This run uses the IHP SG13G2 PDK with a modified .lib file. The gates' delay, capacitance and power values were changed, so the results differ from those of the original IHP SG13G2. The other PDK files (.lef, .gds, wire RC) are unchanged.

`src/rtl/ecg_rate_pkg.sv`:
```
// Shared constants and rate encoding for the ECG sample-rate path.
package ecg_rate_pkg;

    localparam int unsigned RATE_W = 3;
    localparam int unsigned CNT_W  = 12;

    localparam int unsigned L1_DEF = 3592;
    localparam int unsigned L2_DEF = 1792;
    localparam int unsigned L3_DEF = 894;
    localparam int unsigned L4_DEF = 444;
    localparam int unsigned L5_DEF = 220;

    typedef enum logic [RATE_W-1:0] {
        R0 = 3'd0,
        R1 = 3'd1,
        R2 = 3'd2,
        R3 = 3'd3,
        R4 = 3'd4
    } rate_t;

endpackage

```
`src/rtl/switch_debounce.sv`:
```
// Synchronizes and debounces the rate switch; pulses step_o on every debounced edge.
module switch_debounce #(
    parameter int unsigned DEB_CYCLES = 16
) (
    input  logic clk,
    input  logic rst,
    input  logic switch_i,
    output logic sw_db_o,
    output logic step_o
);

    localparam int unsigned RunW = (DEB_CYCLES > 2) ? $clog2(DEB_CYCLES) : 1;

    if (DEB_CYCLES < 2) begin : g_bad_deb
        $error("switch_debounce: DEB_CYCLES must be at least 2");
    end

    logic            sync1_q, sync2_q;
    logic            db_q, db_d;
    logic            step_q, step_d;
    logic [RunW-1:0] run_q, run_d;

    // run_q counts prior consecutive cycles that differed; the DEB_CYCLES-th one flips the level.
    always_comb begin
        db_d   = db_q;
        run_d  = '0;
        step_d = 1'b0;
        if (sync2_q != db_q) begin
            if (run_q == RunW'(DEB_CYCLES - 1)) begin
                db_d   = sync2_q;
                step_d = 1'b1;
            end else begin
                run_d = run_q + RunW'(1);
            end
        end
    end

    always_ff @(posedge clk) begin
        if (rst) begin
            sync1_q <= 1'b0;
            sync2_q <= 1'b0;
            db_q    <= 1'b0;
            run_q   <= '0;
            step_q  <= 1'b0;
        end else begin
            sync1_q <= switch_i;
            sync2_q <= sync1_q;
            db_q    <= db_d;
            run_q   <= run_d;
            step_q  <= step_d;
        end
    end

    assign sw_db_o = db_q;
    assign step_o  = step_q;

endmodule

```
`src/rtl/sample_rate_ctrl.sv`:
```
// ECG sample-rate controller: switch-driven rate request, period-aligned rate apply, strobe timer.
module sample_rate_ctrl
    import ecg_rate_pkg::*;
#(
    parameter int unsigned DEB_CYCLES = 16,
    parameter int unsigned L1         = L1_DEF,
    parameter int unsigned L2         = L2_DEF,
    parameter int unsigned L3         = L3_DEF,
    parameter int unsigned L4         = L4_DEF,
    parameter int unsigned L5         = L5_DEF
) (
    input  logic              clk,
    input  logic              rst,
    input  logic              switch,
    input  logic              en,
    output logic              sample_tick,
    output logic [CNT_W-1:0]  load,
    output logic [RATE_W-1:0] rate_idx,
    output logic              ds,
    output logic              dc
);

    localparam int unsigned LMax = (1 << CNT_W) - 1;

    if (L1 < 1 || L1 > LMax || L2 < 1 || L2 > LMax || L3 < 1 || L3 > LMax ||
        L4 < 1 || L4 > LMax || L5 < 1 || L5 > LMax) begin : g_bad_reload
        $error("sample_rate_ctrl: reload values must lie in 1..4095");
    end

    logic             step;
    logic             sw_db;
    rate_t            req_q, req_d;
    rate_t            app_q, app_d;
    logic [CNT_W-1:0] cnt_q, cnt_d;

    switch_debounce #(
        .DEB_CYCLES(DEB_CYCLES)
    ) u_switch_debounce (
        .clk     (clk),
        .rst     (rst),
        .switch_i(switch),
        .sw_db_o (sw_db),
        .step_o  (step)
    );

    function automatic logic [CNT_W-1:0] reload_of(input rate_t idx);
        unique case (idx)
            R0:      reload_of = CNT_W'(L1);
            R1:      reload_of = CNT_W'(L2);
            R2:      reload_of = CNT_W'(L3);
            R3:      reload_of = CNT_W'(L4);
            R4:      reload_of = CNT_W'(L5);
            default: reload_of = CNT_W'(L1);
        endcase
    endfunction

    // R4 is terminal: further steps are absorbed until reset.
    always_comb begin
        req_d = req_q;
        if (step) begin
            unique case (req_q)
                R0:      req_d = R1;
                R1:      req_d = R2;
                R2:      req_d = R3;
                R3:      req_d = R4;
                R4:      req_d = R4;
                default: req_d = R0;
            endcase
        end
    end

    // Requested rate is only adopted at the period boundary so no period is cut short.
    always_comb begin
        app_d = app_q;
        cnt_d = cnt_q;
        if (en) begin
            if (cnt_q == '0) begin
                app_d = req_q;
                cnt_d = reload_of(req_q) - CNT_W'(1);
            end else begin
                cnt_d = cnt_q - CNT_W'(1);
            end
        end
    end

    always_ff @(posedge clk) begin
        if (rst) begin
            req_q <= R0;
            app_q <= R0;
            cnt_q <= CNT_W'(L1 - 1);
        end else begin
            req_q <= req_d;
            app_q <= app_d;
            cnt_q <= cnt_d;
        end
    end

    assign sample_tick = en && !rst && (cnt_q == '0);
    assign load        = reload_of(app_q);
    assign rate_idx    = req_q;
    assign ds          = (app_q >= R3);
    assign dc          = (app_q == R4);

endmodule
```
`config.mk`:
```
export PLATFORM = ihp-sg13g2
export DESIGN_NAME = sample_rate_ctrl
export DESIGN_NICKNAME = d
export VERILOG_FILES = /design/src/rtl/ecg_rate_pkg.sv /design/src/rtl/switch_debounce.sv /design/src/rtl/sample_rate_ctrl.sv
export SDC_FILE = /design/constraint.sdc
export NUM_CORES = 1
export LEC_CHECK = 0
export CELL_PAD_IN_SITES_DETAIL_PLACEMENT = 0
export CELL_PAD_IN_SITES_GLOBAL_PLACEMENT = 1
export CORE_UTILIZATION = 27
export CTS_BUF_LIST = sg13g2_buf_4 sg13g2_buf_8
export DETAILED_ROUTE_END_ITERATION = 7
export DONT_BUFFER_PORTS = 1
export LIB_FILES = /design/modified/sg13g2_stdcell_typ_1p20V_25C.lib
export MAX_ROUTING_LAYER = Metal4
export PLACE_DENSITY = 0.6
export SETUP_SLACK_MARGIN = 0.15
export SYNTH_ARGS = -nofsm -noshare
export SYNTH_HDL_FRONTEND = slang
export SYNTH_SLANG_ARGS = --single-unit
export TNS_END_PERCENT = 20
```
`constraint.sdc`:
```
create_clock -name clk -period 5 [get_ports clk]
set_input_delay 0.25 -clock clk [delete_from_list [all_inputs] [get_ports clk]]
set_output_delay 0.25 -clock clk [all_outputs]
set_load 0.01 [all_outputs]
```
`ihp-sg13g2_excerpts/config.mk`:
```
# Excerpt of ihp-sg13g2/config.mk
# A value set with ?= is a default, which the design's own settings replace.
export DONT_USE_CELLS += \
sg13g2_lgcp_1 \
sg13g2_sighold \
sg13g2_slgcp_1 \
sg13g2_dfrbp_2
export CORE_MARGIN ?= 17.5
export PLACE_DENSITY ?= 0.65
export MIN_ROUTING_LAYER    ?= Metal2
export MAX_ROUTING_LAYER    ?= Metal5
```
`ihp-sg13g2_excerpts/tech.lef`:
```
# Excerpt of ihp-sg13g2/lef/sg13g2_tech.lef
LAYER Metal2
  TYPE ROUTING ;
  DIRECTION VERTICAL ;
  PITCH 0.48 ;
  WIDTH 0.20 ;
END Metal2
LAYER Metal3
  TYPE ROUTING ;
  DIRECTION HORIZONTAL ;
  PITCH 0.42 ;
  WIDTH 0.20 ;
END Metal3
LAYER Metal4
  TYPE ROUTING ;
  DIRECTION VERTICAL ;
  PITCH 0.48 ;
  WIDTH 0.20 ;
END Metal4
LAYER Metal5
  TYPE ROUTING ;
  DIRECTION HORIZONTAL ;
  PITCH 0.42 ;
  WIDTH 0.20 ;
END Metal5
# Excerpt of ihp-sg13g2/lef/sg13g2_stdcell.lef
SITE CoreSite
  CLASS CORE ;
  SIZE 0.48 BY 3.78 ;
END CoreSite
```
`ihp-sg13g2_excerpts/setRC.tcl`:
```
# Excerpt of ihp-sg13g2/setRC.tcl
# kohm/um and pF/um, for estimates until the routed wires are extracted.
set_layer_rc -layer Metal2 -resistance 2.53519E-03 -capacitance 1.69121E-04
set_layer_rc -layer Metal3 -resistance 1.54329E-03 -capacitance 1.82832E-04
set_layer_rc -layer Metal4 -resistance 6.31424E-04 -capacitance 1.66454E-04
set_layer_rc -layer Metal5 -resistance 6.84051E-04 -capacitance 8.57431E-05
set_wire_rc -signal -resistance 2.07259E-03 -capacitance 1.73072E-04
set_wire_rc -clock -resistance 2.48603E-03 -capacitance 1.44812E-04
```
`ihp-sg13g2_excerpts/modified/cells.lib`:
```
/* Modified .lib (not the original IHP SG13G2 values) */
/* Excerpt of the modified library that the flow read. It holds, for a selection of cell families,
   the type with the most total area after synthesis of run 1. It also covers part of the worst
   setup path after synthesis of run 1. Some of that path's arcs have their delay table, with only
   the index points near the path's slews and loads. Where several tables fit an arc's edges, the
   slowest sets its delay; tables that set no delay on this path are left out. Further tables are
   examples, with their first few index points only. Everything else is left out. */
/* /design/modified/sg13g2_stdcell_typ_1p20V_25C.lib (modified) */
library (sg13g2_stdcell_typ_1p20V_25C) {
  delay_model : table_lookup;
  capacitive_load_unit (1,pf);
  leakage_power_unit : "1pW";
  time_unit : "1ns";
  voltage_unit : "1V";
  nom_voltage : 1.2;
  power_lut_template (POWER_7x7ds1) {
    variable_1 : input_transition_time;
    variable_2 : total_output_net_capacitance;
  }
  lu_table_template (TIMING_DELAY_7x7ds1) {
    variable_1 : input_net_transition;
    variable_2 : total_output_net_capacitance;
  }
  power_lut_template (passive_POWER_7x1ds1) {
    variable_1 : input_transition_time;
  }
  cell (sg13g2_a21oi_1) {
    area : 9.072;
    cell_leakage_power : 148.82;
    pin (Y) {
      direction : "output";
      function : "!((A1*A2)+B1)";
      max_capacitance : 0.3;
      timing () {
        related_pin : "A2";
        timing_sense : negative_unate;
        timing_type : combinational;
        cell_rise (TIMING_DELAY_7x7ds1) {
          index_1 ("0.0186, 0.0966, 0.174");
          index_2 ("0.001, 0.0234");
          values ( \
            "0.0708797, 0.240522", \
            "0.107231, 0.283332", \
            "0.129175, 0.319244" \
          );
        }
      }
      internal_power () {
        related_pin : "B1";
        rise_power (POWER_7x7ds1) {
          index_1 ("0.0186, 0.0966");
          index_2 ("0.001, 0.0234");
          values ( \
            "0.00211659, 0.00253889", \
            "0.00206049, 0.00230401" \
          );
        }
      }
    }
    pin (A1) {
      direction : "input";
      capacitance : 0.00370712;
      rise_capacitance : 0.00367268;
      fall_capacitance : 0.00374156;
    }
    pin (A2) {
      direction : "input";
      capacitance : 0.00375087;
      rise_capacitance : 0.00380786;
      fall_capacitance : 0.00369389;
    }
    pin (B1) {
      direction : "input";
      capacitance : 0.0035403;
      rise_capacitance : 0.00362702;
      fall_capacitance : 0.00345358;
    }
  }
  cell (sg13g2_and2_1) {
    area : 9.072;
    cell_leakage_power : 203.663;
    pin (X) {
      direction : "output";
      function : "(A*B)";
      max_capacitance : 0.3;
      timing () {
        related_pin : "A";
        timing_sense : positive_unate;
        timing_type : combinational;
        cell_rise (TIMING_DELAY_7x7ds1) {
          index_1 ("0.3294, 0.6408");
          index_2 ("0.001, 0.0234");
          values ( \
            "0.200284, 0.298776", \
            "0.253629, 0.361851" \
          );
        }
      }
    }
    pin (A) {
      direction : "input";
      capacitance : 0.00274596;
      rise_capacitance : 0.00274792;
      fall_capacitance : 0.002744;
    }
    pin (B) {
      direction : "input";
      capacitance : 0.00273901;
      rise_capacitance : 0.00279666;
      fall_capacitance : 0.00268136;
    }
  }
  cell (sg13g2_buf_1) {
    area : 7.2576;
    cell_leakage_power : 124.658;
    pin (X) {
      direction : "output";
      function : "A";
      max_capacitance : 0.3;
      timing () {
        related_pin : "A";
        timing_sense : positive_unate;
        timing_type : combinational;
        cell_rise (TIMING_DELAY_7x7ds1) {
          index_1 ("0.0186, 0.0966");
          index_2 ("0.001, 0.0234");
          values ( \
            "0.0586471, 0.136072", \
            "0.0979097, 0.176089" \
          );
        }
      }
    }
    pin (A) {
      direction : "input";
      capacitance : 0.00221812;
      rise_capacitance : 0.00224688;
      fall_capacitance : 0.00218937;
    }
  }
  cell (sg13g2_dfrbpq_1) {
    area : 48.9888;
    cell_leakage_power : 898.508;
    pin (Q) {
      direction : "output";
      function : "IQ";
      max_capacitance : 0.3;
      timing () {
        related_pin : "CLK";
        timing_sense : non_unate;
        timing_type : rising_edge;
        cell_fall (TIMING_DELAY_7x7ds1) {
          index_1 ("0.0186, 0.0966");
          index_2 ("0.001, 0.0234, 0.039");
          values ( \
            "0.225256, 0.305312, 0.355847", \
            "0.280165, 0.360405, 0.41114" \
          );
        }
      }
    }
    pin (CLK) {
      direction : "input";
      capacitance : 0.00276968;
      rise_capacitance : 0.00296935;
      fall_capacitance : 0.00253673;
      internal_power () {
        rise_power (passive_POWER_7x1ds1) {
          index_1 ("0.0186, 0.0966");
          values ( \
            "0.00762229, 0.00735574" \
          );
        }
      }
    }
    pin (D) {
      direction : "input";
      capacitance : 0.00141962;
      rise_capacitance : 0.00140953;
      fall_capacitance : 0.00142972;
    }
    pin (RESET_B) {
      direction : "input";
      capacitance : 0.00508666;
      rise_capacitance : 0.00509659;
      fall_capacitance : 0.00507838;
    }
    ff (IQ,IQN) {
      clear : "RESET_B'";
      clocked_on : "CLK";
      next_state : "D";
    }
  }
  cell (sg13g2_inv_1) {
    area : 5.4432;
    cell_leakage_power : 140.497;
    pin (Y) {
      direction : "output";
      function : "!(A)";
      max_capacitance : 0.3;
      timing () {
        related_pin : "A";
        timing_sense : negative_unate;
        timing_type : combinational;
        cell_rise (TIMING_DELAY_7x7ds1) {
          index_1 ("0.0186, 0.0966");
          index_2 ("0.001, 0.0234, 0.039");
          values ( \
            "0.0230325, 0.0950845, 0.143513", \
            "0.0446134, 0.142664, 0.193023" \
          );
        }
      }
    }
    pin (A) {
      direction : "input";
      capacitance : 0.00272408;
      rise_capacitance : 0.00277324;
      fall_capacitance : 0.00267492;
    }
  }
  cell (sg13g2_mux2_1) {
    area : 18.144;
    cell_leakage_power : 534.556;
    pin (X) {
      direction : "output";
      function : "(!S*A0)+(S*A1)";
      max_capacitance : 0.3;
      timing () {
        related_pin : "S";
        timing_sense : negative_unate;
        timing_type : combinational;
        when : "(A0 * !A1)";
        cell_fall (TIMING_DELAY_7x7ds1) {
          index_1 ("0.0186, 0.0966");
          index_2 ("0.001, 0.0234, 0.039");
          values ( \
            "0.158012, 0.23334, 0.274525", \
            "0.196071, 0.271317, 0.31264" \
          );
        }
      }
    }
    pin (A0) {
      direction : "input";
      capacitance : 0.00244688;
      rise_capacitance : 0.00248425;
      fall_capacitance : 0.00240951;
    }
    pin (A1) {
      direction : "input";
      capacitance : 0.00253846;
      rise_capacitance : 0.00257567;
      fall_capacitance : 0.00250124;
    }
    pin (S) {
      direction : "input";
      capacitance : 0.00444427;
      rise_capacitance : 0.004485;
      fall_capacitance : 0.00440355;
    }
  }
  cell (sg13g2_nand2b_1) {
    area : 9.072;
    cell_leakage_power : 144.052;
    pin (Y) {
      direction : "output";
      function : "!(!A_N*B)";
      max_capacitance : 0.3;
      timing () {
        related_pin : "A_N";
        timing_sense : positive_unate;
        timing_type : combinational;
        cell_rise (TIMING_DELAY_7x7ds1) {
          index_1 ("0.0186, 0.0966");
          index_2 ("0.001, 0.0234");
          values ( \
            "0.0739677, 0.166939", \
            "0.121326, 0.215109" \
          );
        }
      }
    }
    pin (A_N) {
      direction : "input";
      capacitance : 0.00213007;
      rise_capacitance : 0.00215849;
      fall_capacitance : 0.00210165;
    }
    pin (B) {
      direction : "input";
      capacitance : 0.0028741;
      rise_capacitance : 0.00298652;
      fall_capacitance : 0.00276169;
    }
  }
  cell (sg13g2_nor2_1) {
    area : 7.2576;
    cell_leakage_power : 151.75;
    pin (Y) {
      direction : "output";
      function : "!(A+B)";
      max_capacitance : 0.3;
    }
    pin (A) {
      direction : "input";
      capacitance : 0.00328393;
      rise_capacitance : 0.00325315;
      fall_capacitance : 0.00331471;
    }
    pin (B) {
      direction : "input";
      capacitance : 0.00315258;
      rise_capacitance : 0.00323219;
      fall_capacitance : 0.00307297;
    }
  }
  cell (sg13g2_nor4_2) {
    area : 21.7728;
    pin (Y) {
      direction : "output";
      function : "!(A+B+C+D)";
      max_capacitance : 0.6;
      timing () {
        related_pin : "D";
        timing_sense : negative_unate;
        timing_type : combinational;
        cell_rise (TIMING_DELAY_7x7ds1) {
          index_1 ("0.0186, 0.0966");
          index_2 ("0.001, 0.0468, 0.078");
          values ( \
            "0.0797004, 0.43509, 0.67152", \
            "0.110768, 0.46788, 0.705224" \
          );
        }
      }
    }
    pin (A) {
      direction : "input";
      capacitance : 0.00621959;
      rise_capacitance : 0.00614774;
      fall_capacitance : 0.00629143;
    }
    pin (B) {
      direction : "input";
      capacitance : 0.00617453;
      rise_capacitance : 0.00615579;
      fall_capacitance : 0.00619326;
    }
    pin (C) {
      direction : "input";
      capacitance : 0.00612582;
      rise_capacitance : 0.00615616;
      fall_capacitance : 0.00609549;
    }
    pin (D) {
      direction : "input";
      capacitance : 0.00597669;
      rise_capacitance : 0.00617617;
      fall_capacitance : 0.0057772;
    }
  }
  cell (sg13g2_o21ai_1) {
    area : 9.072;
    cell_leakage_power : 210.222;
    pin (Y) {
      direction : "output";
      function : "!((A1+A2)*B1)";
      max_capacitance : 0.3;
      timing () {
        related_pin : "A1";
        timing_sense : negative_unate;
        timing_type : combinational;
        cell_rise (TIMING_DELAY_7x7ds1) {
          index_1 ("0.0186, 0.0966");
          index_2 ("0.001, 0.0234");
          values ( \
            "0.0761993, 0.254935", \
            "0.108697, 0.291876" \
          );
        }
      }
      internal_power () {
        related_pin : "B1";
        rise_power (POWER_7x7ds1) {
          index_1 ("0.0186, 0.0966, 0.174");
          index_2 ("0.001, 0.0234, 0.039");
          values ( \
            "0.00172614, 0.00224959, 0.00224182", \
            "0.00156982, 0.00200902, 0.00204874", \
            "0.00172095, 0.00186158, 0.00200056" \
          );
        }
      }
    }
    pin (A1) {
      direction : "input";
      capacitance : 0.00438302;
      rise_capacitance : 0.00450343;
      fall_capacitance : 0.0042626;
    }
    pin (A2) {
      direction : "input";
      capacitance : 0.00434278;
      rise_capacitance : 0.0045858;
      fall_capacitance : 0.00409976;
    }
    pin (B1) {
      direction : "input";
      capacitance : 0.00417252;
      rise_capacitance : 0.00428951;
      fall_capacitance : 0.00405553;
    }
  }
  cell (sg13g2_or3_2) {
    area : 14.5152;
    cell_leakage_power : 359.512;
    pin (X) {
      direction : "output";
      function : "(A+B+C)";
      max_capacitance : 0.6;
    }
    pin (A) {
      direction : "input";
      capacitance : 0.00284426;
      rise_capacitance : 0.00285338;
      fall_capacitance : 0.00283513;
    }
    pin (B) {
      direction : "input";
      capacitance : 0.00277369;
      rise_capacitance : 0.00281196;
      fall_capacitance : 0.00273543;
    }
    pin (C) {
      direction : "input";
      capacitance : 0.00263638;
      rise_capacitance : 0.0027445;
      fall_capacitance : 0.00252826;
    }
  }
  cell (sg13g2_or4_2) {
    area : 16.3296;
    pin (X) {
      direction : "output";
      function : "(A+B+C+D)";
      max_capacitance : 0.6;
      timing () {
        related_pin : "C";
        timing_sense : positive_unate;
        timing_type : combinational;
        cell_fall (TIMING_DELAY_7x7ds1) {
          index_1 ("0.0186, 0.0966, 0.174");
          index_2 ("0.001, 0.0468");
          values ( \
            "0.296356, 0.443877", \
            "0.332562, 0.480186", \
            "0.365407, 0.513432" \
          );
        }
      }
    }
    pin (A) {
      direction : "input";
      capacitance : 0.00282471;
      rise_capacitance : 0.00283646;
      fall_capacitance : 0.00281295;
    }
    pin (B) {
      direction : "input";
      capacitance : 0.00274464;
      rise_capacitance : 0.00277996;
      fall_capacitance : 0.00270932;
    }
    pin (C) {
      direction : "input";
      capacitance : 0.00270985;
      rise_capacitance : 0.00276344;
      fall_capacitance : 0.00265626;
    }
    pin (D) {
      direction : "input";
      capacitance : 0.00261587;
      rise_capacitance : 0.00273151;
      fall_capacitance : 0.00250023;
    }
  }
  cell (sg13g2_tiehi) {
    area : 7.2576;
    cell_leakage_power : 62.7114;
    pin (L_HI) {
      direction : "output";
      function : "1";
    }
  }
  cell (sg13g2_xor2_1) {
    area : 14.5152;
    cell_leakage_power : 377.027;
    pin (X) {
      direction : "output";
      function : "(A^B)";
      max_capacitance : 0.3;
      timing () {
        related_pin : "A";
        timing_sense : non_unate;
        timing_type : combinational;
        cell_rise (TIMING_DELAY_7x7ds1) {
          index_1 ("0.0186, 0.0966");
          index_2 ("0.001, 0.0234");
          values ( \
            "0.0786931, 0.255494", \
            "0.117035, 0.299848" \
          );
        }
      }
    }
    pin (A) {
      direction : "input";
      capacitance : 0.00666451;
      rise_capacitance : 0.00674383;
      fall_capacitance : 0.00658518;
    }
    pin (B) {
      direction : "input";
      capacitance : 0.00595731;
      rise_capacitance : 0.00605145;
      fall_capacitance : 0.00586316;
    }
  }
}
```
The following results are with the modified .lib, not the original.
# Word level (Yosys, flattened, before mapping)
# Cells that the tools add are included.
# word_totals
register_bits	26
input_bits	4
out_inout_bits	18
# op_classes
add_sub_neg	3
n_lt_le_gt_ge	1
eq_ne	10
n_reduce_logical	10
n_bitwise	1
mux	7
# op_table
cell	n
$pmux W12 S4	2
$mux W12	3
$sub A12 B1 Y12 const B	2
$eq A3 B2 Y1 const B	4
$logic_not A12 Y1	1
$pmux W3 S4	1
$eq A3 B1 Y1 const B	2
$eq A3 B3 Y1 const B	2
$add A4 B1 Y4 const B	1
$eq A4 B4 Y1 const B	1
$reduce_and A2 Y1	2
$reduce_or A2 Y1	2
$ge A3 B2 Y1 const B	1
$logic_not A3 Y1	1
$reduce_or A3 Y1	1
$logic_and A1 B1 Y1	2
$logic_not A1 Y1	1
$mux W1	1
$ne A1 B1 Y1	1
$not A1 Y1	1

# Logic depth before layout (Yosys ltp)
# Gate-level depths: netlist of run 1.
# logic_depth
depth_word	6
ltp_mapped	6

# Modules after synthesis
# From an unflattened synthesis of run 1, not the netlist that was laid out.
# hier_totals
hier_cells	185
area_unflattened_um2	2708.8
# modules_own_cells
module	area_per_inst_um2	cells_per_inst	seq_area_each_um2	instances
sample_rate_ctrl	2133.6	159	881.8	1
switch_debounce	575.2	26	391.9	1

# Least setup slack after synthesis of run 1
# No wires, ideal clock.
# synth_timing
path_kind	register to register
start	register cnt_q[9]
end	register cnt_q[8]
required_time_ns	4.804
n_path_buf	0
path_stages_with_launch	6
t_arrival_ns	1.450
setup_ns	0.196
setup_slack_ns	3.353
path_cell_list	dfrbpq_1 > or4_2 > nor4_2 > and2_1 > mux2_1 > a21oi_1
# synth_via
elab_chain_cells	2
# synth_lines
item	line_no	rtl
start: declaration	sample_rate_ctrl.sv:34	logic [CNT_W-1:0] cnt_q, cnt_d;
start signal: assignment	sample_rate_ctrl.sv:90	cnt_q <= CNT_W'(L1 - 1);
start signal: assignment	sample_rate_ctrl.sv:94	cnt_q <= cnt_d;
$logic_not A12 Y1	sample_rate_ctrl.sv:77	if (cnt_q == '0) begin
$mux W12	sample_rate_ctrl.sv:77	
# Every way passes these cells.
# A chain may end at the register's enable or synchronous reset.

# Final worst setup path of run 1
# layout_timing
start	register cnt_q[9]
end	output port sample_tick
# layout_via
elab_chain_cells	2
# layout_lines
item	line_no	rtl
$logic_not A12 Y1	sample_rate_ctrl.sv:98	assign sample_tick = en && !rst && (cnt_q == '0);
$logic_and A1 B1 Y1	sample_rate_ctrl.sv:98	
end: declaration	sample_rate_ctrl.sv:16	output logic sample_tick,
# Every way passes these cells.

# Cells and area after synthesis of run 1, for the excerpt's cell types
# synth_cell_usage
cell_type	n	total_area_um2
dfrbpq_1	26	1273.7
a21oi_1	15	136.1
o21ai_1	14	127.0
nor2_1	17	123.4
nand2b_1	11	99.8
inv_1	12	65.3
xor2_1	4	58.1
mux2_1	3	54.4
buf_1	7	50.8
and2_1	5	45.4
nor4_2	2	43.5
or3_2	2	29.0
or4_2	1	16.3
tiehi	1	7.3
other types (17)	60	580.6
all cells	180	2710.7

# Cell delays on the worst setup path before layout of run 1
# No wires, ideal clock.
# synth_path_start
path_kind	register to register
launch_clk_at_ns	0.0000
# synth_path_arcs
cell_type	pins	edge_in_out	input_slew_ns	fanout	load_cap_pF	arc_delay_ns
dfrbpq_1	CLK to Q	rise to fall	0.0000	7	0.0225	0.2890
or4_2	C to X	fall to fall	0.1112	3	0.0124	0.3755
nor4_2	D to Y	fall to rise	0.0953	7	0.0247	0.2949
and2_1	A to X	rise to rise	0.3425	1	0.0045	0.2179
mux2_1	S to X	rise to fall	0.0580	1	0.0037	0.1863
a21oi_1	A2 to Y	fall to rise	0.0455	1	0.0014	0.0865
# synth_capture
t_arrival_ns	1.4502
required_time_ns	4.8036
setup_slack_ns	3.3534

The following results are with the modified .lib, not the original.
==> results of run 1 <==
==> cell families after synthesis <==
logic type	after synthesis	synth area share, %
flip-flops	26	47.0
AO/OA/AOI/OAI	34	12.1
multiplexers	3	2.01
other	2	0.535
XOR/XNOR	7	3.75
AND/OR/NAND/NOR	88	30.0
buffers and inverters	20	4.62
==> state kept, by name, summed over array words and instances, names as in the netlist <==
| signal | count |
|---|---|
| app_q | 3 |
| u_switch_debounce.sw_db_o | 1 |
| u_switch_debounce.run_q | 4 |
| u_switch_debounce.sync1_q | 1 |
| cnt_q | 12 |
| u_switch_debounce.sync2_q | 1 |
| u_switch_debounce.step_o | 1 |
| rate_idx | 3 |
==> path summary, 6_finish.rpt <==
| kind | slack [ns] | endpoint | depth (start not counted) |
|---|---|---|---|
| hold / removal | 0.08 | cnt_q[4] | 1 |
| setup reg to reg | 3.14 | cnt_q[8] | 5 |
| setup / recovery | 2.94 | sample_tick | 4 |
| hold reg to reg | 0.39 | u_switch_debounce.sync2_q | 1 |
==> cell usage after synthesis (4+ instances only) <==
cell	count
and2_1	5
nand2_1	13
inv_1	12
dfrbpq_1	26
nand3_1	9
nor2_1	17
nor2b_1	6
xor2_1	4
buf_1	7
nand4_1	5
nand2b_1	11
a21oi_1	15
nor3_1	6
o21ai_1	14
nor4_1	4
==> power by group through the flow <==
stage	registers (mW)	logic [mW]	clock network, mW
after CTS	0.191	0.00609	0.0882
after detailed placement	0.195	0.00608	0
after global placement	0.195	0.00611	0
after global routing	0.191	0.00708	0.0953
final	0.192	0.00624	0.0838
after floorplan	0.194	0.00760	0
==> metal layers <==
layer	routed length [um]	vias to the layer above	global-route usage [%]
Metal5	0	-	-
Metal4	20	0	0.0517
Metal3	2310	5	6.63
Metal2	2180	503	7.58
Metal1	-	655	-
==> layout make-up <==
| class | count | area [sq um] |
|---|---|---|
| clock buffer | 5 | 72.6 |
| multi-input combinational | 132 | 1300 |
| inverter | 12 | 65.3 |
| timing repair buffer | 1 | 7.26 |
| clock inverter | 2 | 10.9 |
| sequential | 26 | 1270 |
| tie | 27 | 196 |
| fill | 690 | 6890 |
==> layout by cell type (no fill, tap or decap), types with 2 or more instances in the layout <==
cell      count
dfrbpq_1     26
tiehi        26
nor2_1       17
a21oi_1      15
inv_1        14
o21ai_1      14
nand2_1      13
nand2b_1     11
nand3_1       9
nor3_1        6
nor2b_1       6
nand4_1       5
and2_1        5
buf_4         5
xor2_1        4
nor4_1        4
xnor2_1       3
or2_1         3
mux2_1        3
or3_2         2
nor4_2        2
a221oi_1      2
a21o_1        2
==> critical path, stage by stage, from the launching register on <==
cell and delay, ns:
dfrbpq_1 0.35, or4_2 0.40, nor4_2 0.40, nand2_2 0.22, nor2_1 0.21
==> key figures, run 1 <==
Routing
  – DRT Wirelength: 4.52 mm
  – DR WL/cell: 22.0 um
  – Vias per inst: between 5 and 6
  – DRT iter0 DRCs: 22
  – Final ANT Viol Nets: 0
  – DRC violations left: 0
  – TritonRoute pass-1 iters: 4
  – Vias: 1163

Final layout
  – Antenna diode count: 0
  – Finished Layout Cells: 205
  – Final core occ: 29.8%
  – Final instance area: a little under 3000 sq um
  – Nets: 209
  – Share of cells above drive strength 1: 6.34%
  – Area Overhead vs Synth: 7.83%

Yosys
  – Syn avg cell area: 15.1 sq um
  – Distinct cells, synth: 31
  – Mapped Area: 2710 sq um
  – Synth warn: 1
  – Register area share after synthesis: a little under half
  – #FFs+latches synth: 26
  – Gate Count Post-Synth: 180
  – Synth Flop Type: dfrbpq_1
  – Area share of the largest cell type after synthesis: 47.0%
  – Yosys top cell by area: dfrbpq_1
  – Main area contributors after synthesis: dfrbpq_1 47%, a21oi_1 5.0%, o21ai_1 4.7%

Placement
  – GPL Wtd Cong: 0.555
  – Hpwl dp: ~3.5 mm
  – Pre-CTS setup slack: between 3 and 4 ns
  – Dpl cells: 198
  – Placed instance area: 2840 sq um
  – Port bufs: 0

Worst setup path
  – R2R Path Start: cnt_q[9]
  – Maximum fanout along the worst path: 7
  – Critical Path AT: 1.81 ns
  – Worst EP required: 4.75 ns
  – Worst setup EP type: primary output
  – CP Class: reg -> out
  – Startpoint types: register
  – Worst Setup SP: cnt_q[9]

Die
  – Die area: approximately 18000 sq um
  – Initial core utilization: 27.6%
  – Die Width: 135 um
  – Well tap count: 0
  – I/O pin cnt: 22
  – Core Area: 9810 sq um
  – Num rows: 26
  – Die Y-Extent: roughly 140 um

STA
  – F_max: 486 MHz
  – Max Transition Viols Final: 0
  – Hold Slack: 0.0761 ns
  – Final setup margin: 2.94 ns
  – Min Tclk post-route: 2.06 ns
  – Unrepaired setup endpoints after global routing: no
  – Clk_skew: 0.00762 ns
  – Fin. Hold Viols: 0
  – Worst Tran Pin Value: 0.463 ns
  – Endpoints failing setup: 0
  – Relative slew slack: 81.5%
  – Final setup TNS: 0 ns
  – Pins over their fanout limit: 0
  – Tcrit/Tclk final: 41.2%

GRT
  – GRT overflow: 0
  – All-Layer GR Usage: about 4.9%
  – Initial antenna violation count: 0
  – Vias in the first global route: 1244
  – First-pass GRT wire length: 7.21 mm
  – Largest net degree at the start of global routing: 18

Power and ir drop
  – P_int: 0.228 mW
  – Clock power share: roughly 30%
  – Logic gate share of total power: 2.2%
  – Pleak: 483 nW
  – Total Power: 0.282 mW
  – Switching Share: 18.8%
  – Maximum vdd ir drop: 0.797 mV
  – Register share of total power: 68.0%
  – Power Density: slightly below 100 nW/um^2
  – Switching Power: approximately 0.053 mW

Clock tree
  – Post-CTS Setup Inserts: 0
  – Htree depth: 2
  – Cts repair resizes: 0
  – CTS sink cnt: 26
  – Hold buffer count at cts: 0
  – Number of CTS-inserted buffers: 5
  – CTS tree: done
  – Clock Latency Late Sink: around 0.24 ns
  – Maximum buffer depth of the clock tree: 2
  – Clock slew at reported path FFs: 0.06 ns
  – Root Buffer: buf_4

Min path
  – Beginning of the worst hold path: rst
  – Hold Path Class: in -> reg

Run status
  – Status: complete, no violations

Flow run
  – Max-Cap Viols: 0
(Power assumes the default switching activity.)
==> run 2, diff against run 1 <==
Settings changed: PLACE_DENSITY 0.6 to 0.62.
Clock period 5 ns to 1.8 ns, I/O delays scaled along.
The following results are with the modified .lib, not the original.
==> key figures, run 2 (synthesis gave the netlist of run 1 again) <==
Worst setup path
  – R2R Path Start: cnt_q[3]
  – Bufs and invs on worst path: 0
  – Worst setup EP type: register
  – Critical Path AT: 1.70 ns
  – CP Class: reg -> reg
  – Crit-path cells: or3_2 > nor3_1 > nand4_1 > mux2_1 > a21oi_1
  – R2R Path End: cnt_q[8]
  – CP delay by family, top: simple AND/OR/NAND/NOR gates
  – Slowest cell delay on critical path: 0.34 ns
  – Worst EP required: 1.86 ns
  – Startpoint types: register
  – CP max-delay cell: or3_2
  – Maximum fanout along the worst path: 4
  – Worst reg2reg setup slack: 0.16 ns
  – R2R cell count: 5

Die
  – I/O pin cnt: 22
  – Die Width: 135 um
  – Die area: ~18000 sq um
  – Initial core utilization: 27.6%
  – Num rows: 26
  – Die Y-Extent: about 140 um
  – Core Area: 9810 sq um
  – Well tap count: 0

STA
  – Hold Slack: -0.0857 ns
  – Final setup margin: 0.156 ns
  – Fin. Hold Viols: 10
  – Tcrit/Tclk final: 91.4%
  – Relative slew slack: 85.2%
  – Worst Tran Pin Value: 0.371 ns
  – Min Tclk post-route: 1.64 ns
  – Clk_skew: 0.00716 ns
  – Max Transition Viols Final: 0
  – Final setup TNS: 0 ns
  – Pins over their fanout limit: 0
  – Unrepaired setup endpoints after global routing: yes
  – F_max: just over 600 MHz
  – Endpoints failing setup: 0

Final layout
  – Most frequent cells in the layout: 26 x tiehi, 24 x dfrbpq_1, 16 x nor2_1, 15 x a21oi_1
  – Largest regs: cnt_q x12, u_switch_debounce.run_q x4
  – Area Overhead vs Synth: 14.1%
  – Finished Layout Cells: 221
  – Largest Register: cnt_q
  – FILL cells: 675
  – Antenna diode count: 0
  – Final instance area: 3090 sq um
  – Commonest non-fill, non-tap cell in the layout: tiehi
  – Share of cells above drive strength 1: 9.50%
  – Final core occ: around a third
  – Nets: 225
  – Largest register FFs: 12

Placement
  – Port bufs: 0
  – Pre-CTS setup slack: 0.165 ns
  – Hpwl dp: 3.49 mm
  – Dpl cells: 207
  – GPL Wtd Cong: 0.551
  – Placed instance area: 2910 sq um

Clock tree
  – Htree depth: 2
  – Hold buffer count at cts: 3
  – CTS sink cnt: 26
  – Clock slew at reported path FFs: 0.06 ns
  – Root Buffer: buf_4
  – Clock Latency Late Sink: 0.24 ns
  – Number of CTS-inserted buffers: 5
  – CTS tree: done
  – Maximum buffer depth of the clock tree: 2

Min path
  – WHS Endpoint: cnt_q[6]
  – Beginning of the worst hold path: rst
  – Hold Path Depth: 1
  – Hold Path Class: in -> reg

Power and ir drop
  – Power Density: 254 nW/um^2
  – Maximum vdd ir drop: 2.04 mV
  – Pleak: 476 nW
  – Total Power: 0.786 mW

Routing
  – Vias per inst: 5.76
  – DRC violations left: 0
  – Metal4 wire length: 67 um
  – TritonRoute pass-1 iters: 5
  – DRT Wirelength: 4.71 mm
  – WL Metal2: 2.36 mm
  – Routed wl Metal3: 2.27 mm
  – Final ANT Viol Nets: 0
  – DRT iter0 DRCs: 70
  – Vias: 1273
  – DR WL/cell: 21.3 um

Flow run
  – Max-Cap Viols: 0

GRT
  – Vias in the first global route: about 1300
  – All-Layer GR Usage: 5.23%
  – GRT overflow: 0
  – Initial antenna violation count: 0
  – First-pass GRT wire length: 7.52 mm
  – Largest net degree at the start of global routing: 18

Run status
  – Violated checks: negative hold slack
  – Status: complete, but fails checks
## run 2: layer usage
metal	up-vias	part of all wire, %	track usage (%)
Metal3	18	48	6.37
Metal1	689	-	-
Metal4	0	1.4	0
Metal2	566	50	8.97
Metal5	-	0	-
## run 2: worst max-delay path by stage
stage	from	endpoint	slack (ns)	cells after the start
global route	cnt_q[5]	cnt_q[8]	0.04	5
finish	cnt_q[3]	cnt_q[8]	0.16	5
floorplan	cnt_q[9]	cnt_q[8]	0.15	5
detailed placement	cnt_q[8]	app_q[0]	0.17	6
global placement	cnt_q[11]	cnt_q[11]	0.18	6
CTS	cnt_q[3]	sample_tick	0.16	5
## run 2: report_power, final
group / internal, mW / switching, mW
sequential: 0.529 / 0.00281
clock: 0.101 / 0.131
combinational: 0.00677 / 0.0148
## run 2: repair_timing
| item | 4_1_cts | 5_1_grt |
|---|---|---|
| hold endpoints to repair | 13 | 10 |
| pin swaps | 1 | 0 |
| endpoints found under the setup margin | 4 | 12 |
| gates resized for setup | 4 | 1 |
| setup buffers | 3 | 1 |
## run 2: final cells by class
cell class / instances / area [sq um] / share of cell area (%)
inverter: 12 / 65.3 / 2.11
timing repair buffer: 17 / 163 / 5.28
sequential: 26 / 1280 / 41.3
clock inverter: 2 / 10.9 / 0.352
multi-input combinational: 132 / 1310 / 42.3
tie: 27 / 196 / 6.34
clock buffer: 5 / 72.6 / 2.35
==> run 3, diff against run 2 <==
Settings changed: BUFFER_PORTS_ARGS set to -buffer_cell sg13g2_buf_4, DONT_BUFFER_PORTS 1 to not set, PLACE_DENSITY 0.62 to 0.65.
The following results are with the modified .lib, not the original.
==> key figures, run 3 (synthesis gave the netlist of run 1 again) <==
Final layout
  – Commonest non-fill, non-tap cell in the layout: buf_1
  – Finished Layout Cells: 257
  – Most frequent cells in the layout: 32 x buf_1, 26 x tiehi, 25 x buf_4, 19 x dfrbpq_1, 16 x nor2_1
  – Largest Register: cnt_q
  – Area Overhead vs Synth: 28.4%
  – Antenna diode count: 0
  – Nets: 261
  – FILL cells: 667
  – Final core occ: approximately 35%
  – Largest regs: cnt_q x12, u_switch_debounce.run_q x4
  – Largest register FFs: 12
  – Final instance area: 3480 sq um
  – Multi-input gate area: 1320 sq um
  – Sequential cell area: ~1300 sq um
  – Share of cells above drive strength 1: between 15 and 20%

Flow run
  – Max-Cap Viols: 0

Worst setup path
  – Slowest cell delay on critical path: 0.31 ns
  – CP Depth: 7
  – Startpoint types: register
  – Worst setup endpoint: cnt_q[6]
  – CP delay by family, top: simple AND/OR/NAND/NOR gates
  – Worst reg2reg setup slack: 0.13 ns
  – R2R Path Start: cnt_q[2]
  – R2R Path End: cnt_q[6]
  – Maximum fanout along the worst path: 4
  – CP Class: reg -> reg
  – CP max-delay cell: dfrbpq_2
  – R2R cell count: 7
  – Bufs and invs on worst path: 2
  – Crit-path cells: or3_2 > buf_1 > buf_1 > nor4_1 > nand2b_1 > and2_1 > a21oi_1
  – Critical Path AT: 1.74 ns
  – Worst EP required: roughly 1.9 ns
  – Worst setup EP type: register
  – Worst Setup SP: cnt_q[2]
  – Crit-path most repeated cell: buf_1

Placement
  – Port bufs: 20
  – Dpl cells: 235
  – Placed instance area: ~3300 sq um
  – GPL Wtd Cong: 0.547
  – Hpwl dp: 4.00 mm

Routing
  – DRC violations left: 0
  – DRT iter0 DRCs: 55
  – Vias: 1382
  – DRT Wirelength: 5.18 mm
  – Final ANT Viol Nets: 0
  – TritonRoute pass-1 iters: 4
  – Vias per inst: 5.38
  – DR WL/cell: just over 20 um

Power and ir drop
  – Switching Share: between 10% and 20%
  – Power Density: 229 nW/um^2
  – Register share of total power: 66.6%
  – Logic gate share of total power: 4.3%
  – P_int: 0.641 mW
  – Switching Power: 0.157 mW
  – Pleak: between 400 and 500 nW
  – Maximum vdd ir drop: roughly 1.5 mV
  – Clock power share: between 20% and 30%

GRT
  – First-pass GRT wire length: 8.26 mm
  – All-Layer GR Usage: between 5 and 6%
  – Vias in the first global route: around 1400
  – Initial antenna violation count: 0
  – GRT overflow: 0
  – Largest net degree at the start of global routing: 9

Clock tree
  – Root Buffer: buf_4
  – Clock Latency Late Sink: 0.24 ns
  – CTS sink cnt: 26
  – Htree depth: 2
  – Maximum buffer depth of the clock tree: 2
  – Hold buffer count at cts: 0
  – CTS tree: done
  – Clock slew at reported path FFs: 0.07 ns
  – Number of CTS-inserted buffers: 5

Die
  – Well tap count: 0
  – Die area: 18300 sq um
  – I/O pin cnt: 22
  – Initial core utilization: between 20% and 30%
  – Die Y-Extent: 135 um
  – Die Width: about 140 um
  – Num rows: 26
  – Core Area: 9810 sq um

Min path
  – Hold Path Class: in -> reg

STA
  – Pins over their fanout limit: 0
  – Min Tclk post-route: 1.67 ns
  – Max Transition Viols Final: 0
  – F_max: 599 MHz
  – Relative slew slack: between 80% and 90%
  – Tcrit/Tclk final: 92.7%
  – Hold Slack: approximately 0.035 ns
  – Endpoints failing setup: 0
  – Worst Tran Pin Value: ~0.35 ns
  – Unrepaired setup endpoints after global routing: yes
  – Final setup TNS: 0 ns
  – Clk_skew: 0.0136 ns
  – Fin. Hold Viols: 0

Run status
  – Status: complete, no violations
## run 3: how the worst min path moves through the flow
stage                 from                        end  slack (ns)  cells after the start
floorplan           switch  u_switch_debounce.sync1_q        0.21                      1
detailed placement  switch  u_switch_debounce.sync1_q        0.30                      2
finish                 rst                   cnt_q[8]        0.04                      2
CTS                    rst                   cnt_q[6]        0.03                      2
global placement    switch  u_switch_debounce.sync1_q        0.30                      2
global route        switch  u_switch_debounce.sync1_q        0.02                      2
## run 3: power by group through the flow
stage,Combinational (mW),Clock [mW],Sequential [mW]
2_1_floorplan,0.0210,0,0.540
4_1_cts,0.0325,0.247,0.531
3_5_place_dp,0.0321,0,0.540
5_1_grt,0.0389,0.272,0.531
3_3_place_gp,0.0325,0,0.540
6_report,0.0341,0.233,0.532
## run 3: what timing repair did
| item | CTS | global route |
|---|---|---|
| setup buffers | 9 | 6 |
| pin swaps | 5 | 5 |
| setup endpoints to repair | 4 | 14 |
| resized for setup | 6 | 6 |
## run 3: cell type report
class / instances / area share (%)
Multi-Input combinational cell: 132 / 37.9
Inverter: 12 / 1.88
Timing Repair Buffer: 53 / 15.3
Clock buffer: 5 / 2.08
Tie cell: 27 / 5.63
Sequential cell: 26 / 36.9
Clock inverter: 2 / 0.313
## run 3: layer usage
metal   up-vias  routed length (um)  GRT usage (%)
Metal5        -                   0              -
Metal4        0                 100              0
Metal3       19                2420           7.11
Metal2      601                2660           9.72
Metal1      762                   -              -
## run 3: per-stage QoR
stage	power [mW]	setup WS, ns
4_1_cts	0.811	0.122
5_1_grt	0.841	0.0415
2_1_floorplan	0.561	0.153
3_5_place_dp	0.572	0.140
3_3_place_gp	0.573	0.176
6_report	0.799	0.131
